### src/rtl/m72_irq_sched_pkg.sv
// m72_pkg: shared types and constants for the m72 interrupt scheduler.
//   irq_state_t  - interrupt handshake state machine encoding
//   REG_*        - CPU register select codes on ADDR
//   LVL_*        - interrupt level numbers placed in VEC[2:0]
package m72_pkg;

  typedef enum logic [1:0] {
    IDLE    = 2'd0,
    REQ     = 2'd1,
    ACK     = 2'd2,
    SERVICE = 2'd3
  } irq_state_t;

  localparam logic [2:0] REG_RLO   = 3'd0;
  localparam logic [2:0] REG_RHI   = 3'd1;
  localparam logic [2:0] REG_MASK  = 3'd2;
  localparam logic [2:0] REG_VBASE = 3'd3;
  localparam logic [2:0] REG_EOI   = 3'd4;

  localparam logic [2:0] LVL_VBLK  = 3'd0;
  localparam logic [2:0] LVL_HINT  = 3'd1;
  localparam logic [2:0] LVL_SPUR  = 3'd7;

endpackage

### src/rtl/m72_rise_det.sv
// m72_rise_det: per-bit registered rising-edge detector.
//   CLK_32M  in   system clock
//   RESET_N  in   synchronous active-low reset
//   level    in   W level inputs
//   rise     out  W one-cycle pulses, registered, one per 0->1 transition
module m72_rise_det #(
  parameter int W = 2
) (
  input  logic         CLK_32M,
  input  logic         RESET_N,
  input  logic [W-1:0] level,
  output logic [W-1:0] rise
);

  logic [W-1:0] prev;

  // History is loaded with the live level during reset so that a source
  // already high when reset is released does not look like a new edge.
  always_ff @(posedge CLK_32M) begin
    if (!RESET_N) begin
      prev <= level;
      rise <= '0;
    end else begin
      prev <= level;
      rise <= level & ~prev;
    end
  end

endmodule

### src/rtl/m72_irq_sched.sv
// m72_irq_sched: interrupt scheduler and raster-IRQ configurator sitting
// between the video timing generator and the V30 bus glue.
//   CLK_32M   in   system clock
//   RESET_N   in   synchronous active-low reset
//   WR/ADDR/DIN in CPU register write (0 rlo, 1 rhi, 2 mask, 3 vbase, 4 EOI)
//   VBLK/HINT in   interrupt source levels from the timing block
//   ISET, ISET_A0, ISET_D out  raster register write stroke to the timing block
//   INTR      out  interrupt request to the CPU
//   INTA      in   interrupt-acknowledge pulse
//   VEC, VEC_VALID out  interrupt vector and its one-cycle strobe
module m72_irq_sched
  import m72_pkg::*;
#(
  parameter logic [7:0] VEC_BASE_RST = 8'h20,
  parameter logic [1:0] MASK_RST     = 2'b11
) (
  input  logic        CLK_32M,
  input  logic        RESET_N,
  input  logic        WR,
  input  logic [2:0]  ADDR,
  input  logic [7:0]  DIN,
  input  logic        VBLK,
  input  logic        HINT,
  output logic        ISET,
  output logic        ISET_A0,
  output logic [15:0] ISET_D,
  output logic        INTR,
  input  logic        INTA,
  output logic [7:0]  VEC,
  output logic        VEC_VALID
);

  irq_state_t state, state_nxt;

  logic [1:0] src_edge;
  logic [1:0] pending;
  logic [1:0] mask;
  logic [4:0] vbase;
  logic       in_service;
  logic [1:0] req;
  logic [1:0] clr;
  logic       take;
  logic [2:0] lvl;
  logic       wr_raster;
  logic       wr_eoi;

  m72_rise_det #(.W(2)) u_rise_det (
    .CLK_32M (CLK_32M),
    .RESET_N (RESET_N),
    .level   ({HINT, VBLK}),
    .rise    (src_edge)
  );

  assign wr_raster = WR && ((ADDR == REG_RLO) || (ADDR == REG_RHI));
  assign wr_eoi    = WR && (ADDR == REG_EOI);

  // The fresh edge is folded into the request so the FSM reacts in the same
  // cycle the edge register fires, keeping edge-to-INTR at two clocks.
  assign req  = (pending | src_edge) & ~mask;
  assign INTR = (state == REQ) && (|req);

  always_comb begin
    state_nxt = state;
    clr       = 2'b00;
    take      = 1'b0;
    lvl       = LVL_SPUR;
    if (req[0])
      lvl = LVL_VBLK;
    else if (req[1])
      lvl = LVL_HINT;
    case (state)
      IDLE:    if ((|req) && !in_service) state_nxt = REQ;
      REQ: begin
        if (req == 2'b00) begin
          state_nxt = IDLE;
        end else if (INTA) begin
          take      = 1'b1;
          clr       = (lvl == LVL_VBLK) ? 2'b01 : 2'b10;
          state_nxt = ACK;
        end
      end
      ACK:     state_nxt = SERVICE;
      SERVICE: if (wr_eoi) state_nxt = IDLE;
      default: state_nxt = IDLE;
    endcase
  end

  // A new edge on a bit being cleared this cycle keeps the bit set.
  always_ff @(posedge CLK_32M) begin
    if (!RESET_N) begin
      state      <= IDLE;
      pending    <= 2'b00;
      in_service <= 1'b0;
      mask       <= MASK_RST;
      vbase      <= VEC_BASE_RST[7:3];
      ISET       <= 1'b0;
      ISET_A0    <= 1'b0;
      ISET_D     <= 16'h0000;
      VEC        <= 8'h00;
      VEC_VALID  <= 1'b0;
    end else begin
      state   <= state_nxt;
      pending <= (pending & ~clr) | src_edge;

      if (take)
        in_service <= 1'b1;
      else if (wr_eoi)
        in_service <= 1'b0;

      if (WR && (ADDR == REG_MASK))
        mask <= DIN[1:0];
      if (WR && (ADDR == REG_VBASE))
        vbase <= DIN[7:3];

      ISET <= wr_raster;
      if (wr_raster) begin
        ISET_A0 <= ADDR[0];
        ISET_D  <= {8'h00, DIN};
      end

      // Any INTA that does not win an arbitration in REQ gets the spurious vector.
      VEC_VALID <= INTA;
      if (INTA)
        VEC <= take ? {vbase, lvl} : {vbase, LVL_SPUR};
    end
  end

endmodule

### config.mk
export PLATFORM = ihp-sg13g2
export DESIGN_NAME = m72_irq_sched
export DESIGN_NICKNAME = d
export VERILOG_FILES = /design/src/rtl/m72_irq_sched_pkg.sv /design/src/rtl/m72_rise_det.sv /design/src/rtl/m72_irq_sched.sv
export SDC_FILE = /design/constraint.sdc
export NUM_CORES = 1
export LEC_CHECK = 0
export BUFFER_PORTS_ARGS = -buffer_cell sg13g2_buf_2
export CAP_MARGIN = 15
export CELL_PAD_IN_SITES_DETAIL_PLACEMENT = 0
export CELL_PAD_IN_SITES_GLOBAL_PLACEMENT = 1
export CORE_MARGIN = 18
export CORE_UTILIZATION = 45
export DETAILED_ROUTE_END_ITERATION = 8
export PLACE_DENSITY_LB_ADDON = 0.1
export SETUP_SLACK_MARGIN = 0.1
export SYNTH_ARGS = -nofsm -noshare
export SYNTH_HDL_FRONTEND = slang
export SYNTH_SLANG_ARGS = --single-unit
### constraint.sdc
create_clock -name CLK_32M -period 1.9 [get_ports CLK_32M]
set_input_delay 0.095 -clock CLK_32M [delete_from_list [all_inputs] [get_ports CLK_32M]]
set_output_delay 0.095 -clock CLK_32M [all_outputs]
set_load 0.02 [all_outputs]
==> impl_results.md, run 1 <==
* Std-Cell Rows at 20
* Metal3 Usage GRT at 0.08488
* Largest net degree at the start of global routing at 9
* CP Class: flip-flop to primary output
* Final Cycle Share at 0.4945
* Crit-path cells: or2_1, a22oi_1, nor3_1, buf_2
* Fin crit period at about 0.94 ns
* DR iter-0 viols at 83
* Core region area at 5951 um^2
* Metal2 Track Usage GR at 0.1489
* P&R area growth vs syn at 26.14%
* Critical path arrival at roughly 0.84 ns
* CTS Buf Count at 9
* Max-slew violations at 0
* Cell family contributing the most delay on the critical path: simple AND/OR/NAND/NOR gates
* Share of layout cells above drive strength 1 at 0.2724
* Wirelength, routed at 5.003 mm
* Hold-fix buffers, CTS at 2
* CP endpoint kind: primary output
* Post-Syn Area at roughly 2800 um^2
* Die ar. at 13280 um^2
* Clock-pin transition on the worst setup and hold timing paths at 0.04 ns
* Status: finished, final reports clean
* Leakage at 0.1671 uW
* Max incr delay on CP at roughly 0.18 ns
* H-tree depth at 3
* Worst slew margin relative to its limit at 0.9211
* First-pass DRT Iterations at 4
* DRC at 0
* Postcts setup bufs at 0
* CP startpoint kind: flip-flop
* TritonCTS Sinks at 34
* Mapped Cells at 160
* Port Buf Inserts at 36
* Critical Path RT at between 1.5 and 2 ns
* Starting density of the core at 0.4747
* Busiest grt layer: Metal2
* Post-DP HPWL at 3.975 mm
* Final #Nets at 259
* Antenna violations before repair at 0
* Vias per cell at 4.789
* Fin Hold WS at 0.04118 ns
* Worst-Margin Slew at 0.1978 ns
* Synth Register Bits at 34
* Routed WL per cell at around 20 um
* CP Max Fanout at 3
* Fin cells at roughly 250
* Syn avg cell area at 17.66 um^2
* Clock Path Buffers at 2
* Crit-path slowest cell: dfrbpq_1
* Final instance area at ~3600 um^2
* P per Cell Area at 404.2 nW/um^2
* Post-cts repair resize count at 0
* Die Span Y at 115.2 um
* DP Cell Count at about 230
* Fmax at between 1000 and 1500 MHz
* First-pass GRT wire length at 8.078 mm
* Gr usage total at 0.05633
* Insertion delay of the later-clocked pin in the worst-skew pair at 0.22 ns
* Detail Route Antenna Nets at 0
* Vias in the first global route at 1269
* # IOs at 45
* HP Class: primary input to flip-flop
* Vias at around 1200
* Sequential cell area fraction in the yosys report at 0.5896
* Endpoints failing setup at 0
* # Taps at 0
* Final Hold Fails at 0
* Setup_tns at 0 ns
* Diodes inserted at 0
* Post-DP Area at 3368 um^2
* Yosys warns at 1
* Maxcap violations at 0
* Layout Skew at 0.002718 ns
* Die width at 115.2 um
* Synth cell types at 28
* Pins over their fanout limit at 0
* Metal4 usage in global routing at 0
* Max VDD drop at 0.003278 V
* CTS tree: built
* Total grt overflow at 0
* RSZ-0062 raised after global routing: false
* CTS root buffer: buf_4
* GP Congestion at between 0.5 and 0.6
* CP Buf/Inv Count at 1
worst reg2reg max path: stages, from the launching register on:
cell      delay, ns
dfrbpq_1       0.18
or2_1          0.12
a22oi_1        0.16
nand2b_1       0.14
nor2b_1        0.10
through the flow:
step | utilization | power (uW) | worst slack [ns]
detailed placement | 0.5659 | 1093 | 0.7794
global route | 0.5988 | 1496 | 0.8920
finish | 0.5988 | 1440 | 0.9604
floorplan | - | 1062 | 1.203
CTS | 0.5988 | 1451 | 0.9478
global placement | 0.5659 | 1091 | 0.8220
kinds of logic (layout without fill, tap and decap cells):
kind of cell / Yosys count / after routing / share of synthesized area
and+or+nand+nor: 61 / 61 / 0.1972
DFF: 34 / 34 / 0.5896
AOI/OAI and AO/OA: 36 / 36 / 0.1355
buffers and inverters: 27 / 73 / 0.07258
other: 2 / 42 / 0.005138
final timing paths:
kind | cells after the start | slack, ns | startpoint | endpoint
max | 4 | 0.96 | pending[0]$_SDFF_PN0_ | INTR
min | 3 | 0.04 | DIN[2] | ISET_D[2]$_SDFFE_PN0P_
max reg2reg | 4 | 1.09 | pending[0]$_SDFF_PN0_ | VEC[2]$_SDFFE_PN0P_
min reg2reg | 1 | 0.24 | u_rise_det.prev[1]$_DFF_P_ | u_rise_det.rise[1]$_SDFF_PN0_
final cells by class:
type | instances | area [um^2]
Fill cell | 319 | 2388
Sequential cell | 34 | 1666
Multi-Input combinational cell | 97 | 939.9
Timing Repair Buffer | 46 | 417.3
Tie cell | 42 | 304.8
Clock buffer | 9 | 130.6
Inverter | 12 | 72.58
Clock inverter | 6 | 32.66
cell usage after synthesis:
library cell | count | area, um^2
inv_2 | 1 | 7.258
inv_4 | 1 | 10.89
tielo | 1 | 7.258
nand4_1 | 1 | 10.89
a21oi_2 | 9 | 130.6
tiehi | 1 | 7.258
or2_1 | 2 | 18.14
dfrbpq_1 | 34 | 1666
nor2_2 | 1 | 10.89
nor3_1 | 3 | 27.22
nor3_2 | 1 | 16.33
nand2_2 | 9 | 97.98
o21ai_1 | 12 | 108.9
a22oi_1 | 1 | 10.85
buf_2 | 4 | 36.29
buf_8 | 1 | 23.59
nor2b_1 | 1 | 9.072
a21oi_1 | 13 | 117.9
and2_1 | 3 | 27.22
buf_1 | 10 | 72.58
nand2b_1 | 15 | 136.1
nand3b_1 | 2 | 25.40
a221oi_1 | 1 | 14.52
nand2_1 | 16 | 116.1
nor2_1 | 2 | 14.52
nand3_1 | 4 | 36.29
inv_1 | 10 | 54.43
nor4_1 | 1 | 10.89
where the power goes:
group          internal, uW  total, uW  switching (uW)
sequential              983        990            6.68
clock                   183        355             172
combinational          35.6       96.2            60.6
total                  1200       1440             239
per-layer routing:
| layer | up-vias | routed length (um) |
|---|---|---|
| Metal4 | 0 | 36 |
| Metal2 | 498 | 2823 |
| Metal5 | - | 0 |
| Metal1 | 666 | - |
| Metal3 | 14 | 2143 |
state kept, by name, indices dropped and copies added, names as in the netlist:
signal / flops
ISET_D: 8
VEC: 7
vbase: 5
mask: 2
pending: 2
state: 2
u_rise_det.prev: 2
u_rise_det.rise: 2
ISET: 1
ISET_A0: 1
VEC_VALID: 1
in_service: 1
placed cells by master, fill, tap and decap left out:
cell type,netlist,routed
a21oi_1,13,13
a21oi_2,9,9
a221oi_1,1,1
a22oi_1,1,1
and2_1,3,3
buf_1,10,8
buf_2,4,36
buf_4,0,9
dfrbpq_1,34,34
dlygate4sd3_1,0,2
inv_1,10,16
inv_2,1,1
inv_4,1,1
nand2_1,16,16
nand2_2,9,9
nand2b_1,15,15
nand3_1,4,4
nand3b_1,2,2
nand4_1,1,1
nor2_1,2,2
nor2_2,1,1
nor2b_1,1,1
nor3_1,3,3
nor3_2,1,1
nor4_1,1,1
o21ai_1,12,12
or2_1,2,2
tiehi,1,34
tielo,1,8
Note: power is estimated with default switching activity, not from simulation.
==> inputs of run 2 (changes only) <==
--- a/config.mk
+++ b/config.mk
@@ -10,7 +10,7 @@
 export CELL_PAD_IN_SITES_DETAIL_PLACEMENT = 0
 export CELL_PAD_IN_SITES_GLOBAL_PLACEMENT = 1
 export CORE_MARGIN = 18
-export CORE_UTILIZATION = 45
+export CORE_UTILIZATION = 41
 export DETAILED_ROUTE_END_ITERATION = 8
 export PLACE_DENSITY_LB_ADDON = 0.1
 export SETUP_SLACK_MARGIN = 0.1
==> constraint.sdc (replaced) <==
create_clock -name CLK_32M -period 0.98 [get_ports CLK_32M]
set_input_delay 0.049 -clock CLK_32M [delete_from_list [all_inputs] [get_ports CLK_32M]]
set_output_delay 0.049 -clock CLK_32M [all_outputs]
set_load 0.02 [all_outputs]
==> run 2 against run 1 <==
  * Core utilization is 2.6 points lower
  * Flip-flop and latch count stayed put
  * Wire length is 5.8% higher
  * Global-route usage hardly changed
==> impl_results.md, run 2 (synthesis results as in run 1) <==
* Share of layout cells above drive strength 1 at 0.2741 (was 0.2724)
* CP endpoint kind: flip-flop (was primary output)
* # Taps at 0 (unchanged)
* Die width at 119.0 um (was 115.2 um)
* Wirelength, routed at 5.294 mm (was 5.003 mm)
* CP Class: flip-flop to flip-flop (was flip-flop to primary output)
* CP startpoint kind: flip-flop (unchanged)
* Clock Path Buffers at 2 (unchanged)
* HP Class: primary input to flip-flop (unchanged)
* Starting density of the core at 0.4311 (was 0.4747)
* Worst hold endpoint: VEC_VALID$_SDFF_PN0_ (was ISET_D[2]$_SDFFE_PN0P_)
* DRC at 0 (unchanged)
* Vias at 1244 (was 1178)
* GP Congestion at 0.5368 (was 0.5069)
* Hold_sp: INTA (was DIN[2])
* Antenna violations before repair at 0 (unchanged)
* Post-DP Area at 3393 um^2 (was 3368 um^2)
* CP Max Fanout at 3 (unchanged)
* Gr usage total at 0.05587 (was 0.05633)
* Worst r2r dst: VEC[2]$_SDFFE_PN0P_ (unchanged)
* Commonest non-fill, non-tap cell in the layout: buf_2 (unchanged)
* Status: finished, final reports clean (unchanged)
* Detail Route Antenna Nets at 0 (unchanged)
* Worst Hold Path Cells at 2 (was 3)
* Std-Cell Rows at 21 (was 20)
* Insertion delay of the later-clocked pin in the worst-skew pair at 0.22 ns (about the same)
* Die Span Y at 119.0 um (was 115.2 um)
* Largest Register: ISET_D (unchanged)
* Final Hold Fails at 0 (unchanged)
* Maxcap violations at 0 (unchanged)
* Routed WL per cell at 20.44 um (was 20.34 um)
* Final instance area at 3752 um^2 (was 3563 um^2)
* Worst R2R Start: pending[0]$_SDFF_PN0_ (unchanged)
* Reg-to-reg setup timing slack at 0.13 ns (was 1.09 ns)
* First-pass GRT wire length at 8.539 mm (was 8.078 mm)
* Leakage at 0.1901 uW (was 0.1671 uW)
* Layout Skew at 0.005473 ns (was 0.002718 ns)
* Critical Path RT at 1.08 ns (was 1.80 ns)
* Die ar. at 14160 um^2 (was 13280 um^2)
* Worst slew margin relative to its limit at 0.9107 (was 0.9211)
* Clock-pin transition on the worst setup and hold timing paths at 0.04 ns (about the same)
* Core region area at 6554 um^2 (was 5951 um^2)
* Total grt overflow at 0 (unchanged)
* Critical path arrival at 0.95 ns (was 0.84 ns)
* Number of flip-flops in the largest register at 8 (unchanged)
* Port Buf Inserts at 36 (unchanged)
* Endpoints failing setup at 0 (unchanged)
* Post-DP HPWL at 4.015 mm (was 3.975 mm)
* Largest net degree at the start of global routing at 9 (unchanged)
* CTS root buffer: buf_4 (unchanged)
* First-pass DRT Iterations at 4 (unchanged)
* Setup_tns at 0 ns (unchanged)
* DR iter-0 viols at 56 (was 83)
* Fmax at ~1200 MHz
* H-tree depth at 3 (unchanged)
* Diodes inserted at 0 (unchanged)
* Vias in the first global route at 1346 (was 1269)
* Max VDD drop at 0.004999 V (was 0.003278 V)
* Final Cycle Share at 0.8711
* CTS Buf Count at 9 (unchanged)
* TritonCTS Sinks at 34 (unchanged)
* Vias per cell at 4.803 (was 4.789)
* Max-slew violations at 0 (unchanged)
* Pins over their fanout limit at 0 (unchanged)
* # IOs at 45 (unchanged)
* Fin crit period at 0.8536 ns
* RSZ-0062 raised after global routing: true (was false)
* Worst-Margin Slew at 0.2239 ns (was 0.1978 ns)
* CTS tree: built (unchanged)
* P per Cell Area at 756.2 nW/um^2 (was 404.2 nW/um^2)
* R2r worst-path depth at 5 (was 4)
* Commonest non-fill, non-tap cells in the layout: buf_2 (39), dfrbpq_1 (34), tiehi (34) (was buf_2 (36), dfrbpq_1 (34), tiehi (34))
* Top Registers: ISET_D: 8 flops, VEC: 7 flops, vbase: 5 flops (unchanged)
* P&R area growth vs syn at 32.82% (was 26.14%)
* Final #Nets at 272 (was 259)
==> run 2: worst max-delay path, cell delays in order (launching register included) <==
cell and delay, ns:
dfrbpq_1 0.18, or2_1 0.11, a22oi_1 0.13, buf_1 0.11
nand2b_1 0.09, nor2b_1 0.10
==> run 2: worst max-delay path by stage <==
stage	from	end	slack [ns]	depth (start not counted)
after floorplan	pending[0]$_SDFF_PN0_	VEC[2]$_SDFFE_PN0P_	0.28	4
after global placement	WR	ISET_D[3]$_SDFFE_PN0P_	0.17	6
after detailed placement	WR	ISET_D[3]$_SDFFE_PN0P_	0.15	6
after CTS	pending[0]$_SDFF_PN0_	INTR	0.11	4
after global routing	pending[0]$_SDFF_PN0_	INTR	0.05	4
final	pending[0]$_SDFF_PN0_	VEC[2]$_SDFFE_PN0P_	0.13	5
==> run 2: stage by stage <==
step | utilization | setup WS [ns] | total power (uW) | hold slack (ns) | std cells
after floorplan | - | 0.2833 | 2058 | 0.08123 | 200
after global placement | 0.5177 | 0.1679 | 2119 | 0.1463 | 232
after detailed placement | 0.5177 | 0.1523 | 2123 | 0.1474 | 232
after CTS | 0.5698 | 0.1140 | 2849 | 0.003696 | 258
after global routing | 0.5725 | 0.05087 | 2945 | 0.02535 | 259
final | 0.5725 | 0.1264 | 2837 | 0.03634 | 259
==> run 2: cell type report <==
cell class / instances / area [um^2]
clock buffer: 9 / 130.6
sequential: 34 / 1666
inverter: 12 / 72.58
multi-input combinational: 97 / 947.1
timing repair buffer: 59 / 598.8
fill: 385 / 2801
clock inverter: 6 / 32.66
tie: 42 / 304.8
==> run 2: layer usage <==
layer | wire length [um] | track usage | share of wire | vias to the layer above
Metal2 | 2909 | 0.1466 | 0.55 | 536
Metal3 | 2302 | 0.08463 | 0.43 | 14
Metal1 | - | - | - | 694
Metal5 | 0 | 0 | 0 | -
Metal4 | 82 | 0 | 0.015 | 0
==> run 2: power by group <==
group          internal (uW)  switching [uW]
clock                    355             351
sequential              1910            12.9
combinational           90.8             123
total                   2350             487
==> run 2: timing repair <==
action,4_1_cts,5_1_grt
gates resized for setup,1,1
pin swaps,1,0
setup buffers,1,0
hold buffers,10,1
hold endpoints to repair,13,1
setup endpoints to repair,1,5
==> inputs of run 3 (changes only) <==
==> constraint.sdc (replaced) <==
create_clock -name CLK_32M -period 0.8 [get_ports CLK_32M]
set_input_delay 0.04 -clock CLK_32M [delete_from_list [all_inputs] [get_ports CLK_32M]]
set_output_delay 0.04 -clock CLK_32M [all_outputs]
set_load 0.02 [all_outputs]
==> run 3 against run 2 <==
  * The run now ends with setup timing unresolved
  * Via count fell by 0.32%
  * Wire length fell by 4.4%
  * Combinational power rose by 23%
  * Clock skew fell by 0.0010 ns
  * Total power rose by 22%
==> impl_results.md, run 3 (synthesis results as in run 1) <==
* Vias per cell at 4.679 (was 4.803)
* Total grt overflow at 0 (unchanged)
* CTS Buf Count at 9 (unchanged)
* Top Registers: ISET_D: 8 flops, VEC: 7 flops, vbase: 5 flops (unchanged)
* CP startpoint kind: flip-flop (unchanged)
* CTS root buffer: buf_4 (unchanged)
* Port Buf Inserts at 36 (unchanged)
* DR iter-0 viols at 71 (was 56)
* Insertion delay of the later-clocked pin in the worst-skew pair at 0.22 ns (about the same)
* Diodes inserted at 0 (unchanged)
* Max incr delay on CP at 0.18 ns (about the same)
* Final instance area at 3823 um^2 (was 3752 um^2)
* Critical path arrival at 0.85 ns (was 0.95 ns)
* Detail Route Antenna Nets at 0 (unchanged)
* Commonest non-fill, non-tap cells in the layout: buf_2 (40), tiehi (34), dfrbpq_1 (31) (was buf_2 (39), dfrbpq_1 (34), tiehi (34))
* Vias in the first global route at 1368 (was 1346)
* # IOs at 45 (unchanged)
* Commonest non-fill, non-tap cell in the layout: buf_2 (unchanged)
* Worst-Margin Slew at 0.2464 ns (was 0.2239 ns)
* Std-Cell Rows at 21 (unchanged)
* Final setup margin at -0.08695 ns (was 0.1264 ns)
* CP endpoint kind: primary output (was flip-flop)
* Fin crit period at 0.8869 ns
* Final Util at 0.5833 (was 0.5725)
* CTS tree: built (unchanged)
* H-tree depth at 3 (unchanged)
* CP Class: flip-flop to primary output (was flip-flop to flip-flop)
* Max-slew violations at 0 (unchanged)
* Max VDD drop at 0.006693 V (was 0.004999 V)
* First-pass GRT wire length at 8.143 mm (was 8.539 mm)
* Maxcap violations at 0 (unchanged)
* Cell family contributing the most delay on the critical path: buffers and inverters (was simple AND/OR/NAND/NOR gates)
* DRC at 0 (unchanged)
* HP Class: primary input to flip-flop (unchanged)
* CP Buf/Inv Count at 2 (was 1)
* First-pass DRT Iterations at 4 (unchanged)
* CP Max Fanout at 2 (was 3)
* Leakage at 0.1856 uW (was 0.1901 uW)
* P per Cell Area at 905.0 nW/um^2 (was 756.2 nW/um^2)
* Die width at 119.0 um (unchanged)
* Largest Register: ISET_D (unchanged)
* Core region area at 6554 um^2 (unchanged)
* DP Cell Count at 234 (was 232)
* Wirelength, routed at 5.061 mm (was 5.294 mm)
* Largest net degree at the start of global routing at 9 (unchanged)
* Endpoints failing setup at 2 (was 0)
* Clock-pin transition on the worst setup and hold timing paths at 0.04 ns (about the same)
* Antenna violations before repair at 0 (unchanged)
* Post-DP HPWL at 3.952 mm (was 4.015 mm)
* Vias at 1240 (was 1244)
* RSZ-0062 raised after global routing: true (unchanged)
* Starting density of the core at 0.4311 (unchanged)
* P&R area growth vs syn at 35.32% (was 32.82%)
* Die Span Y at 119.0 um (unchanged)
* TritonCTS Sinks at 34 (unchanged)
* Status: complete, but fails checks (was finished, final reports clean)
* Critical Path RT at 0.76 ns (was 1.08 ns)
* Final Hold Fails at 0 (unchanged)
* Most frequent CP cell: buf_2
* Final Cycle Share at 1.109
* Layout Skew at 0.004466 ns (was 0.005473 ns)
* Clock Path Buffers at 2 (unchanged)
* # Taps at 0 (unchanged)
* Crit-path cells: or2_1, a22oi_1, buf_2, nor3_2, buf_2 (was or2_1, a22oi_1, buf_1, nand2b_1, nor2b_1)
* GP Congestion at 0.5369 (was 0.5368)
* Final #Nets at 278 (was 272)
* Fin cells at 265 (was 259)
* Pins over their fanout limit at 0 (unchanged)
* Share of layout cells above drive strength 1 at 0.3019 (was 0.2741)
* Worst slew margin relative to its limit at 0.9017 (was 0.9107)
* Die ar. at 14160 um^2 (unchanged)
* Number of flip-flops in the largest register at 8 (unchanged)
* Routed WL per cell at 19.10 um (was 20.44 um)
* Crit-path slowest cell: dfrbpq_1 (unchanged)
* Gr usage total at 0.05303 (was 0.05587)
* Failing checks: setup timing
* Fmax at 1127 MHz
* Setup_tns at -0.1012 ns (was 0 ns)
* Post-DP Area at 3415 um^2 (was 3393 um^2)
run 3: changes by cell type in the layout (fill, tap and decap cells not counted), sizes merged:
cell | previous run | this run
dlygate4sd3 | 11 | 9
buf | 57 | 65
run 3: cell type report:
type,count,area [um^2]
Fill cell,382,2731
Sequential cell,34,1671
Multi-Input combinational cell,97,961.6
Timing Repair Buffer,65,649.6
Tie cell,42,304.8
Clock buffer,9,130.6
Inverter,12,72.58
Clock inverter,6,32.66
run 3: worst register-to-register path, stage delays in order (launching register included):
cell and delay, ns:
dfrbpq_1 0.18, or2_1 0.11, buf_1 0.07, buf_1 0.06, and2_1 0.08, nor4_1 0.13, nor2_1 0.06
run 3: final timing paths:
kind | start | to | slack, ns | cells past startpoint
hold / removal | DIN[4] | ISET_D[4]$_SDFFE_PN0P_ | 0.004 | 3
hold reg to reg | u_rise_det.prev[0]$_DFF_P_ | u_rise_det.rise[0]$_SDFF_PN0_ | 0.24 | 1
setup / recovery | pending[0]$_SDFF_PN0_ | INTR | -0.09 | 5
setup reg to reg | pending[0]$_SDFF_PN0_ | pending[1]$_SDFF_PN0_ | -0.01 | 6
run 3: power by group:
| group | switching [uW] | internal, uW |
|---|---|---|
| combinational | 149 | 113 |
| clock | 412 | 434 |
| sequential | 15.5 | 2340 |
| total | 577 | 2880 |
run 3: through the flow:
stage / hold WS (ns) / worst slack (ns) / power, uW
global route: 0.0003152 / -0.1488 / 3599
global placement: 0.1377 / 0.07067 / 2598
detailed placement: 0.1386 / 0.05886 / 2603
CTS: 0.0003251 / -0.1012 / 3486
finish: 0.004302 / -0.08695 / 3460
floorplan: 0.07223 / 0.1033 / 2521
run 3: per-layer routing:
metal | routed length, um | vias up | global-route usage
Metal5 | 0 | - | 0
Metal4 | 75 | 0 | 0
Metal3 | 2283 | 21 | 0.08488
Metal2 | 2702 | 511 | 0.1331
Metal1 | - | 708 | -
run 3: timing repair:
action,4_1_cts,5_1_grt
resized for setup,3,6
endpoints found under the hold margin,12,0
endpoints found under the setup margin,5,7
setup buffers,4,3
pin swaps,5,2
hold buffers,9,0
